## config.mk

```make
export PLATFORM = ihp-sg13g2
export DESIGN_NAME = mfp_ahb_loader_arbiter
export DESIGN_NICKNAME = d
export VERILOG_FILES = /design/src/rtl/mfp_ahb_loader_arbiter.sv
export SDC_FILE = /design/constraint.sdc
export NUM_CORES = 2
export LEC_CHECK = 0
export ABC_AREA = 1
export ABC_CLOCK_PERIOD_IN_PS = 2600
export BUFFER_PORTS_ARGS = -buffer_cell sg13g2_buf_4
export CORE_AREA = 22 22 603 606
export CTS_BUF_LIST = sg13g2_buf_8 sg13g2_buf_16
export DETAILED_ROUTE_END_ITERATION = 8
export DIE_AREA = 0 0 625 628
export RECOVER_POWER = 25
export REMOVE_ABC_BUFFERS = 1
export SETUP_SLACK_MARGIN = 0.05
export SYNTH_ARGS = -nofsm -noshare
export SYNTH_HDL_FRONTEND = slang
export SYNTH_SLANG_ARGS = --single-unit
```

## constraint.sdc

```tcl
create_clock -name HCLK -period 2.6 [get_ports HCLK]
set_input_delay 0.39 -clock HCLK [delete_from_list [all_inputs] [get_ports HCLK]]
set_output_delay 0.39 -clock HCLK [all_outputs]
set_load 0.1 [all_outputs]
```

## src/rtl/mfp_ahb_loader_arbiter.sv

```systemverilog
// mfp_ahb_loader_arbiter: AHB-Lite arbiter between the CPU and the SREC loader, handing over only at transfer boundaries
module mfp_ahb_loader_arbiter #(
    parameter int          FIFO_DEPTH = 16,
    parameter int          MERGE_EN   = 1,
    parameter logic [31:0] WIN_BASE   = 32'h0000_0000,
    parameter logic [31:0] WIN_MASK   = 32'h0000_0000,
    parameter int          CNT_W      = 16
) (
    input  logic             HCLK,
    input  logic             HRESETn,
    input  logic             big_endian,
    input  logic             ld_active,
    input  logic [31:0]      ld_address,
    input  logic [7:0]       ld_byte,
    input  logic             ld_we,
    output logic             ld_full,
    input  logic [31:0]      m_HADDR,
    input  logic [2:0]       m_HBURST,
    input  logic             m_HMASTLOCK,
    input  logic [3:0]       m_HPROT,
    input  logic [2:0]       m_HSIZE,
    input  logic [1:0]       m_HTRANS,
    input  logic [31:0]      m_HWDATA,
    input  logic             m_HWRITE,
    output logic [31:0]      m_HRDATA,
    output logic             m_HREADY,
    output logic             m_HRESP,
    output logic [31:0]      s_HADDR,
    output logic [2:0]       s_HBURST,
    output logic             s_HMASTLOCK,
    output logic [3:0]       s_HPROT,
    output logic [2:0]       s_HSIZE,
    output logic [1:0]       s_HTRANS,
    output logic [31:0]      s_HWDATA,
    output logic             s_HWRITE,
    input  logic [31:0]      s_HRDATA,
    input  logic             s_HREADY,
    input  logic             s_HRESP,
    output logic             loader_owner,
    output logic [CNT_W-1:0] wr_count,
    output logic [CNT_W-1:0] drop_count,
    output logic [CNT_W-1:0] err_count
);
    localparam int AW = $clog2(FIFO_DEPTH);
    typedef enum logic [1:0] {CPU, LOAD, REPLAY} state_t;
    state_t        state, nxt;
    logic [31:0]   f_addr [FIFO_DEPTH];
    logic [7:0]    f_data [FIFO_DEPTH];
    logic [AW-1:0] wr_ptr, rd_ptr;
    logic [AW:0]   count, pop_n;
    logic [31:0]   cap_haddr, wdata_q, wdata_n, a0, a1, a2, a3;
    logic [7:0]    d0, d1, d2, d3;
    logic [2:0]    cap_hburst, cap_hsize;
    logic [3:0]    cap_hprot;
    logic [1:0]    cap_htrans;
    logic          cap_hmastlock, cap_hwrite, pend, push, go, merge, empty, grab;

    assign empty        = count == '0;
    assign ld_full      = count == (AW+1)'(FIFO_DEPTH);
    assign push         = ld_we && ((ld_address & WIN_MASK) == (WIN_BASE & WIN_MASK)) && !ld_full;
    assign a0           = f_addr[rd_ptr];
    assign a1           = f_addr[rd_ptr + AW'(1)];
    assign a2           = f_addr[rd_ptr + AW'(2)];
    assign a3           = f_addr[rd_ptr + AW'(3)];
    assign d0           = f_data[rd_ptr];
    assign d1           = f_data[rd_ptr + AW'(1)];
    assign d2           = f_data[rd_ptr + AW'(2)];
    assign d3           = f_data[rd_ptr + AW'(3)];
    assign merge        = (MERGE_EN != 0) && count >= (AW+1)'(4) && a0[1:0] == 2'b00 &&
                          a1 == a0 + 32'd1 && a2 == a0 + 32'd2 && a3 == a0 + 32'd3;
    assign wdata_n      = merge ? (big_endian ? {d0, d1, d2, d3} : {d3, d2, d1, d0}) : {4{d0}};
    assign go           = state == LOAD && !pend && !empty && s_HREADY;
    assign pop_n        = go ? (merge ? (AW+1)'(4) : (AW+1)'(1)) : '0;
    assign grab         = state == CPU && ld_active && s_HREADY;
    assign loader_owner = state == LOAD;

    // FIFO storage; contents need no reset because the pointers define validity
    always_ff @(posedge HCLK)
        if (push) begin
            f_addr[wr_ptr] <= ld_address;
            f_data[wr_ptr] <= ld_byte;
        end

    // ownership state and the CPU address phase caught at handover
    always_ff @(posedge HCLK or negedge HRESETn)
        if (!HRESETn) begin
            state         <= CPU;
            cap_haddr     <= '0;
            cap_hburst    <= '0;
            cap_hmastlock <= 1'b0;
            cap_hprot     <= '0;
            cap_hsize     <= '0;
            cap_htrans    <= '0;
            cap_hwrite    <= 1'b0;
        end else begin
            state <= nxt;
            if (grab) begin
                cap_haddr     <= m_HADDR;
                cap_hburst    <= m_HBURST;
                cap_hmastlock <= m_HMASTLOCK;
                cap_hprot     <= m_HPROT;
                cap_hsize     <= m_HSIZE;
                cap_htrans    <= m_HTRANS;
                cap_hwrite    <= m_HWRITE;
            end
        end

    // FIFO pointers; a full FIFO rejects the push even when a pop happens the same cycle
    always_ff @(posedge HCLK or negedge HRESETn)
        if (!HRESETn) begin
            wr_ptr <= '0;
            rd_ptr <= '0;
            count  <= '0;
        end else begin
            if (push) wr_ptr <= wr_ptr + AW'(1);
            rd_ptr <= rd_ptr + pop_n[AW-1:0];
            count  <= count + (AW+1)'(push) - pop_n;
        end

    // loader data phase tracking and saturating status counters
    always_ff @(posedge HCLK or negedge HRESETn)
        if (!HRESETn) begin
            pend       <= 1'b0;
            wdata_q    <= '0;
            wr_count   <= '0;
            drop_count <= '0;
            err_count  <= '0;
        end else begin
            if (go) begin
                pend    <= 1'b1;
                wdata_q <= wdata_n;
            end else if (pend && s_HREADY) pend <= 1'b0;
            if (pend && s_HREADY && ~&wr_count) wr_count <= wr_count + CNT_W'(1);
            if (pend && s_HREADY && s_HRESP && ~&err_count) err_count <= err_count + CNT_W'(1);
            if (ld_we && !push && ~&drop_count) drop_count <= drop_count + CNT_W'(1);
        end

    // bus steering and next ownership state
    always_comb begin
        nxt         = state;
        s_HADDR     = m_HADDR;
        s_HBURST    = m_HBURST;
        s_HMASTLOCK = m_HMASTLOCK;
        s_HPROT     = m_HPROT;
        s_HSIZE     = m_HSIZE;
        s_HTRANS    = m_HTRANS;
        s_HWDATA    = m_HWDATA;
        s_HWRITE    = m_HWRITE;
        m_HRDATA    = s_HRDATA;
        m_HREADY    = s_HREADY;
        m_HRESP     = s_HRESP;
        case (state)
            CPU: if (grab) begin
                s_HTRANS = 2'b00;
                nxt      = LOAD;
            end
            LOAD: begin
                m_HREADY    = 1'b0;
                m_HRESP     = 1'b0;
                s_HADDR     = a0;
                s_HBURST    = 3'b000;
                s_HMASTLOCK = 1'b0;
                s_HPROT     = 4'b0011;
                s_HSIZE     = merge ? 3'd2 : 3'd0;
                s_HTRANS    = (!pend && !empty) ? 2'b10 : 2'b00;
                s_HWDATA    = wdata_q;
                s_HWRITE    = 1'b1;
                if (!ld_active && empty && !pend) nxt = cap_htrans[1] ? REPLAY : CPU;
            end
            REPLAY: begin
                m_HREADY    = 1'b0;
                m_HRESP     = 1'b0;
                s_HADDR     = cap_haddr;
                s_HBURST    = cap_hburst;
                s_HMASTLOCK = cap_hmastlock;
                s_HPROT     = cap_hprot;
                s_HSIZE     = cap_hsize;
                s_HTRANS    = cap_htrans;
                s_HWRITE    = cap_hwrite;
                if (s_HREADY) nxt = CPU;
            end
            default: nxt = CPU;
        endcase
    end
endmodule

```

# Yosys cells after proc, flatten, opt, wreduce, memory -nomap -nowiden
# Memories as Yosys holds them, arrays and structs flattened.
# Cells that the tools add are included.
[word_totals]
ff_bits = 142
mem_bits_rw = 640
input_bits = 157
output_inout_bits = 162
elab_cells = 103
n_memories = 2
[classes]
addsub = 13
n_lt_le_gt_ge = 1
n_eq_ne = 9
n_mux = 26
reduce_logical = 36
[mem_list]
columns = ["memory", "words", "width", "rd", "rd_clocked_by_memory_dff", "wr", "line_no", "source"]
rows = [
  ["f_addr", 16, 32, 4, 0, 1, "47", "logic [31:0] f_addr [FIFO_DEPTH];"],
  ["f_data", 16, 8, 4, 0, 1, "48", "logic [7:0] f_data [FIFO_DEPTH];"],
]
[op_table]
columns = ["op", "count"]
rows = [
  ["$eq 32x32->1", 3],
  ["$mux 32", 3],
  ["$add 32x2->32 const B", 2],
  ["$pmux 32 s2", 1],
  ["$add 16x1->16 const B", 3],
  ["$reduce_and 16->1", 3],
  ["$add 32x1->32 const B", 1],
  ["$logic_and 1x1->1", 19],
  ["$mux 2", 7],
  ["$pmux 2 s3", 2],
  ["$pmux 3 s2", 2],
  ["$add 4x1->4 const B", 2],
  ["$add 4x2->4 const B", 2],
  ["$logic_not 1->1", 8],
  ["$pmux 4 s2", 1],
  ["$mux 1", 6],
  ["$mux 3", 2],
  ["$add 5x1->5", 1],
  ["$eq 5x5->1 const B", 1],
  ["$ge 5x3->1 const B", 1],
  ["$logic_not 5->1", 1],
  ["$sub 5x3->5", 1],
  ["$add 4x3->4", 1],
  ["$logic_not 2->1", 2],
  ["other kinds (8)", 10],
]

# Depth between registers and ports, before layout
# An unclocked memory read counts as a cell.
[depth]
word_depth = 9
depth_mapped = 40
mapped_depth_nobuf = 33

# Worst setup path before layout
# Ideal clock, no wire load.
[synth_path]
path_type = "register to output"
start = "register rd_ptr[0]"
end = "output s_HSIZE[1]"
arrival_time_ps = 2900
required_ps = 2210
slack_ps = -690
path_stages_with_launch = 25
n_path_buf = 11
cell_sequence = "dfrbpq_1 -> buf_16 -> buf_16 -> buf_8 -> buf_16 -> nor2_2 -> nor2_1 -> xnor2_1 -> buf_8 -> buf_8 -> buf_8 -> buf_4 -> buf_4 -> a21oi_1 -> o21ai_1 -> nand2_1 -> xor2_1 -> xnor2_1 -> nor3_1 -> nand2_2 -> nor2_2 -> nand2_2 -> buf_8 -> buf_16 -> o21ai_1"
[synth_between]
elab_chain_cells = 8
elab_cells_between_ends = 17
cone_classes = "add/sub (6); eq/ne (3); mux (2); reduce/logical (5); memory (1)"
[synth_rtl]
columns = ["item", "line_no", "source"]
rows = [
  ["start, declared", "49", "logic [AW-1:0] wr_ptr, rd_ptr;"],
  ["start signal, assigned", "116", "rd_ptr <= rd_ptr + pop_n[AW-1:0];"],
  ["$mem_v2 16x32 (*)", "n/a", ""],
  ["$add 32x1->32 (tied with other cells)", "70", "a1 == a0 + 32'd1 && a2 == a0 + 32'd2 && a3 == a0 + 32'd3;"],
  ["$eq 32x32->1 / $logic_and 1x1->1 (equally long branches)", "70, 69", ""],
  ["$logic_and 1x1->1", "69", "assign merge = (MERGE_EN != 0) && count >= (AW+1)'(4) && a0[1:0] == 2'b00 &&"],
  ["$logic_and 1x1->1", "70", ""],
  ["$logic_and 1x1->1 (*)", "70", ""],
  ["$mux 2 (*)", "164", "s_HSIZE = merge ? 3'd2 : 3'd0;"],
  ["$pmux 3 s2 (*)", "152", "case (state)"],
  ["end, declared", "32", "output logic [2:0] s_HSIZE,"],
]
# Mark *: on every way between the ends. The rest lies on a longest branch, timed or not.

# Worst setup path after layout
[layout_path]
start = "register rd_ptr[0]"
end = "register count[4]"
[layout_between]
elab_chain_cells = 9
elab_cells_between_ends = 18
cone_classes = "add/sub (7); eq/ne (3); mux (2); reduce/logical (5); memory (1)"
[layout_rtl]
columns = ["item", "line_no", "source"]
rows = [
  ["$mem_v2 16x32 (*)", "n/a", ""],
  ["$add 32x1->32 (tied with other cells)", "70", ""],
  ["$eq 32x32->1 / $logic_and 1x1->1 (equally long branches)", "70, 69", ""],
  ["$logic_and 1x1->1", "69", ""],
  ["$logic_and 1x1->1", "70", ""],
  ["$logic_and 1x1->1 (*)", "70", ""],
  ["$mux 3 (*) (2 in a row)", "73", "assign pop_n = go ? (merge ? (AW+1)'(4) : (AW+1)'(1)) : '0;"],
  ["$sub 5x3->5 (*)", "117", "count <= count + (AW+1)'(push) - pop_n;"],
  ["end signal, assigned", "117", ""],
  ["end, declared", "50", "logic [AW:0] count, pop_n;"],
]
# Marks and branches as above.
# A chain may end at the register's enable or synchronous reset.

==> results.py <==
metrics = {
    "sta": {
        "slew_viol_final": 0,
        "setup_tns_ns": -41.89,
        "rsz0062_at_grt": "yes",
        "relSlewSlack_pct": 73.26,
        "setup_ws_ns": -1.132,
        "drv_fanout": 1,
        "setup_viol": 42,
        "hold_violations": 0,
        "tightest_slew_ns": 0.6706,
        "period_share_pct": 143.5,
        "skew_ns": 0.04689,
        "period_needed_ns": 3.732,
        "timing.fmax_ghz": 0.2680,
    },
    "synth": {
        "synth_common_cells": "nand2_1, o21ai_1, dfrbpq_1, a21oi_1, nor2_1",
        "synth_top_area_share_pct": 38.02,
        "synth_seq_cells": 782,
        "synth_cells": 7850,
        "yosysWarnings": 1,
        "synth_cell_types": 35,
        "netlist_area_um2": 100800,
        "seq_area_frac_synth_pct": 38.02,
        "synth_top_area_cell": "dfrbpq_1",
        "avgSynthCellArea_um2": 12.84,
        "synth.most_common_cell": "nand2_1",
        "dominantRegCellSynth": "dfrbpq_1",
        "ys_top_cells_by_area": "dfrbpq_1, nand2_1, o21ai_1",
    },
    "global_route": {
        "grt_pass1_vias": 60640,
        "grt_util_all_layers_pct": 10.17,
        "grt_start_max_net_pins": 17,
        "grt_pass1_wl_mm": 461.8,
        "antenna_found_initial": 2,
        "grt.overflow.total": 0,
    },
    "placement": {
        "place_congestion": 0.5588,
        "dp_hpwl_mm": 260.2,
        "io_buffers": 254,
        "place_ws_ns": -1.220,
    },
    "floorplanning": {
        "fp.dieW_um": 625,
        "start_util_pct": 29.80,
        "dieHeight_um": 628,
        "dieArea_um2": 392500,
        "fp-row-count": 154,
        "n_tap_cell": 0,
        "core_area_um2": 338100,
        "io_pins": 319,
    },
    "clocking": {
        "cts-htree-levels": 4,
        "clockBufferDepth": 3,
        "insertion_delay_ns": 0.41,
        "cts.sinks": 782,
        "clk_pin_slew_worst_paths_ns": 0.03,
        "clockRootBuffer": "buf_16",
        "cts_tree": "done",
        "cts_made_buffers": 115,
    },
    "worst_setup_path": {
        "path_class": "flip-flop to flip-flop",
        "max_stage_delay_ns": 0.23,
        "start_kind": "flip-flop",
        "crit_fanout": 8,
        "crit_path_top_delay_cell": "dfrbpq_2",
        "worstPathRequired_ns": 2.88,
        "cp.arrival_ns": 4.02,
        "end_kind": "flip-flop",
        "cpMostUsedCell": "nand2_2",
    },
    "finish": {
        "drive_gt1_share_pct": 12.47,
        "nNetsFinal": 10930,
        "diodes": 0,
        "syn_to_final_growth_pct": 32.11,
        "fin_util_pct": 39.37,
    },
    "route": {
        "drtIter0Drc": 4808,
        "wl_mm": 320.8,
        "viasPerCell": 5.971,
        "dr.pass1.iters": 5,
        "drc": 0,
        "vias": 64390,
        "ant_nets": 0,
        "wl_per_cell_um": 29.75,
    },
    "status": {
        "violations": "fanout limit, setup timing",
        "status": "complete, but fails checks",
    },
    "job": {
        "drv_cap": 0,
    },
    "worst_hold_path": {
        "hold_path_class": "primary input to flip-flop",
    },
}
[cell type report]
class                           instances  area [um2]
Clock buffer                          129        5851
Clock inverter                          2       10.89
Fill cell                           21690      205000
Inverter                              430        2429
Multi-Input combinational cell       5973       52510
Sequential cell                       782       38310
Tie cell                              640        4645
Timing Repair Buffer                 2828       29350
[per-stage QoR]
step	instances	hold slack [ns]	area (um2)
floorplan	7825	0.2679	97070
detailed placement	10510	0.2807	123300
finish	10780	0.1876	133100
global placement	10500	0.2776	123200
CTS	10710	0.09129	131500
global route	10780	0.002137	133100
[worst paths after layout]
check	cells after the start	end	slack [ns]	start
setup / recovery	43	count[4]	-1.13	rd_ptr[0]
hold / removal	3	f_data[2][5]	0.19	ld_byte[5]
setup reg to reg	43	count[4]	-1.13	rd_ptr[0]
hold reg to reg	2	f_addr[0][30]	0.29	f_addr[0][30]
max in group asynchronous	4	cap_haddr[4]	1.16	HRESETn
min in group asynchronous	1	cap_hburst[0]	0.45	HRESETn
[per-layer routing]
layer / wire length, um / global-route usage [%] / up-vias
Metal5: 1444 / 0.07375 / -
Metal4: 29980 / 1.344 / 118
Metal3: 138100 / 16.19 / 3350
Metal2: 151300 / 23.86 / 29430
Metal1: - / - / 31490
[cell families (layout without fill, tap and decap cells)]
group	count (synthesis)	count (layout)	share of synthesized area, %
mux	100	100	1.801
buf+inv	1094	3389	10.65
flops	782	782	38.02
xor+xnor	146	146	2.103
simple gates	3817	3817	29.50
compound gates	1910	1910	17.91
other cells	1	640	0.007203
[worst max-delay path, delay by kind of cell (launching register included)]
family	cells	cell delay (ns)
buffers and inverters	15	1.17
AND/OR/NAND/NOR	26	1.95
flip-flops	1	0.23
AO/OA/AOI/OAI	2	0.26
[registers in the layout, summed over array words and instances (netlist names)]
name / count
cap_hburst: 3
cap_htrans: 2
cap_hsize: 3
cap_haddr: 32
cap_hprot: 4
cap_hmastlock: 1
wdata_q: 32
state: 2
f_addr: 512
err_count: 16
pend: 1
count: 5
wr_ptr: 4
cap_hwrite: 1
wr_count: 16
f_data: 128
drop_count: 16
rd_ptr: 4
[timing repair]
action | 4_1_cts | 5_1_grt
gates resized for setup | 309 | 202
setup buffers | 77 | 50
hold endpoints to repair | 0 | 27
pin swaps | 118 | 103
endpoints found under the setup margin | 94 | 351
hold buffers | 0 | 27
[placed cells by master (no fill, tap or decap), types with 317 or more instances in the layout]
cell type / instances
nand2_1: 2344
buf_1: 1943
o21ai_1: 1216
dfrbpq_1: 779
tiehi: 640
nand3_1: 420
inv_1: 415
a21oi_1: 410
nor2_1: 396
buf_4: 317
Power is not shown: default switching activity piles up to over one toggle a cycle in this logic, so the estimate is an artifact.
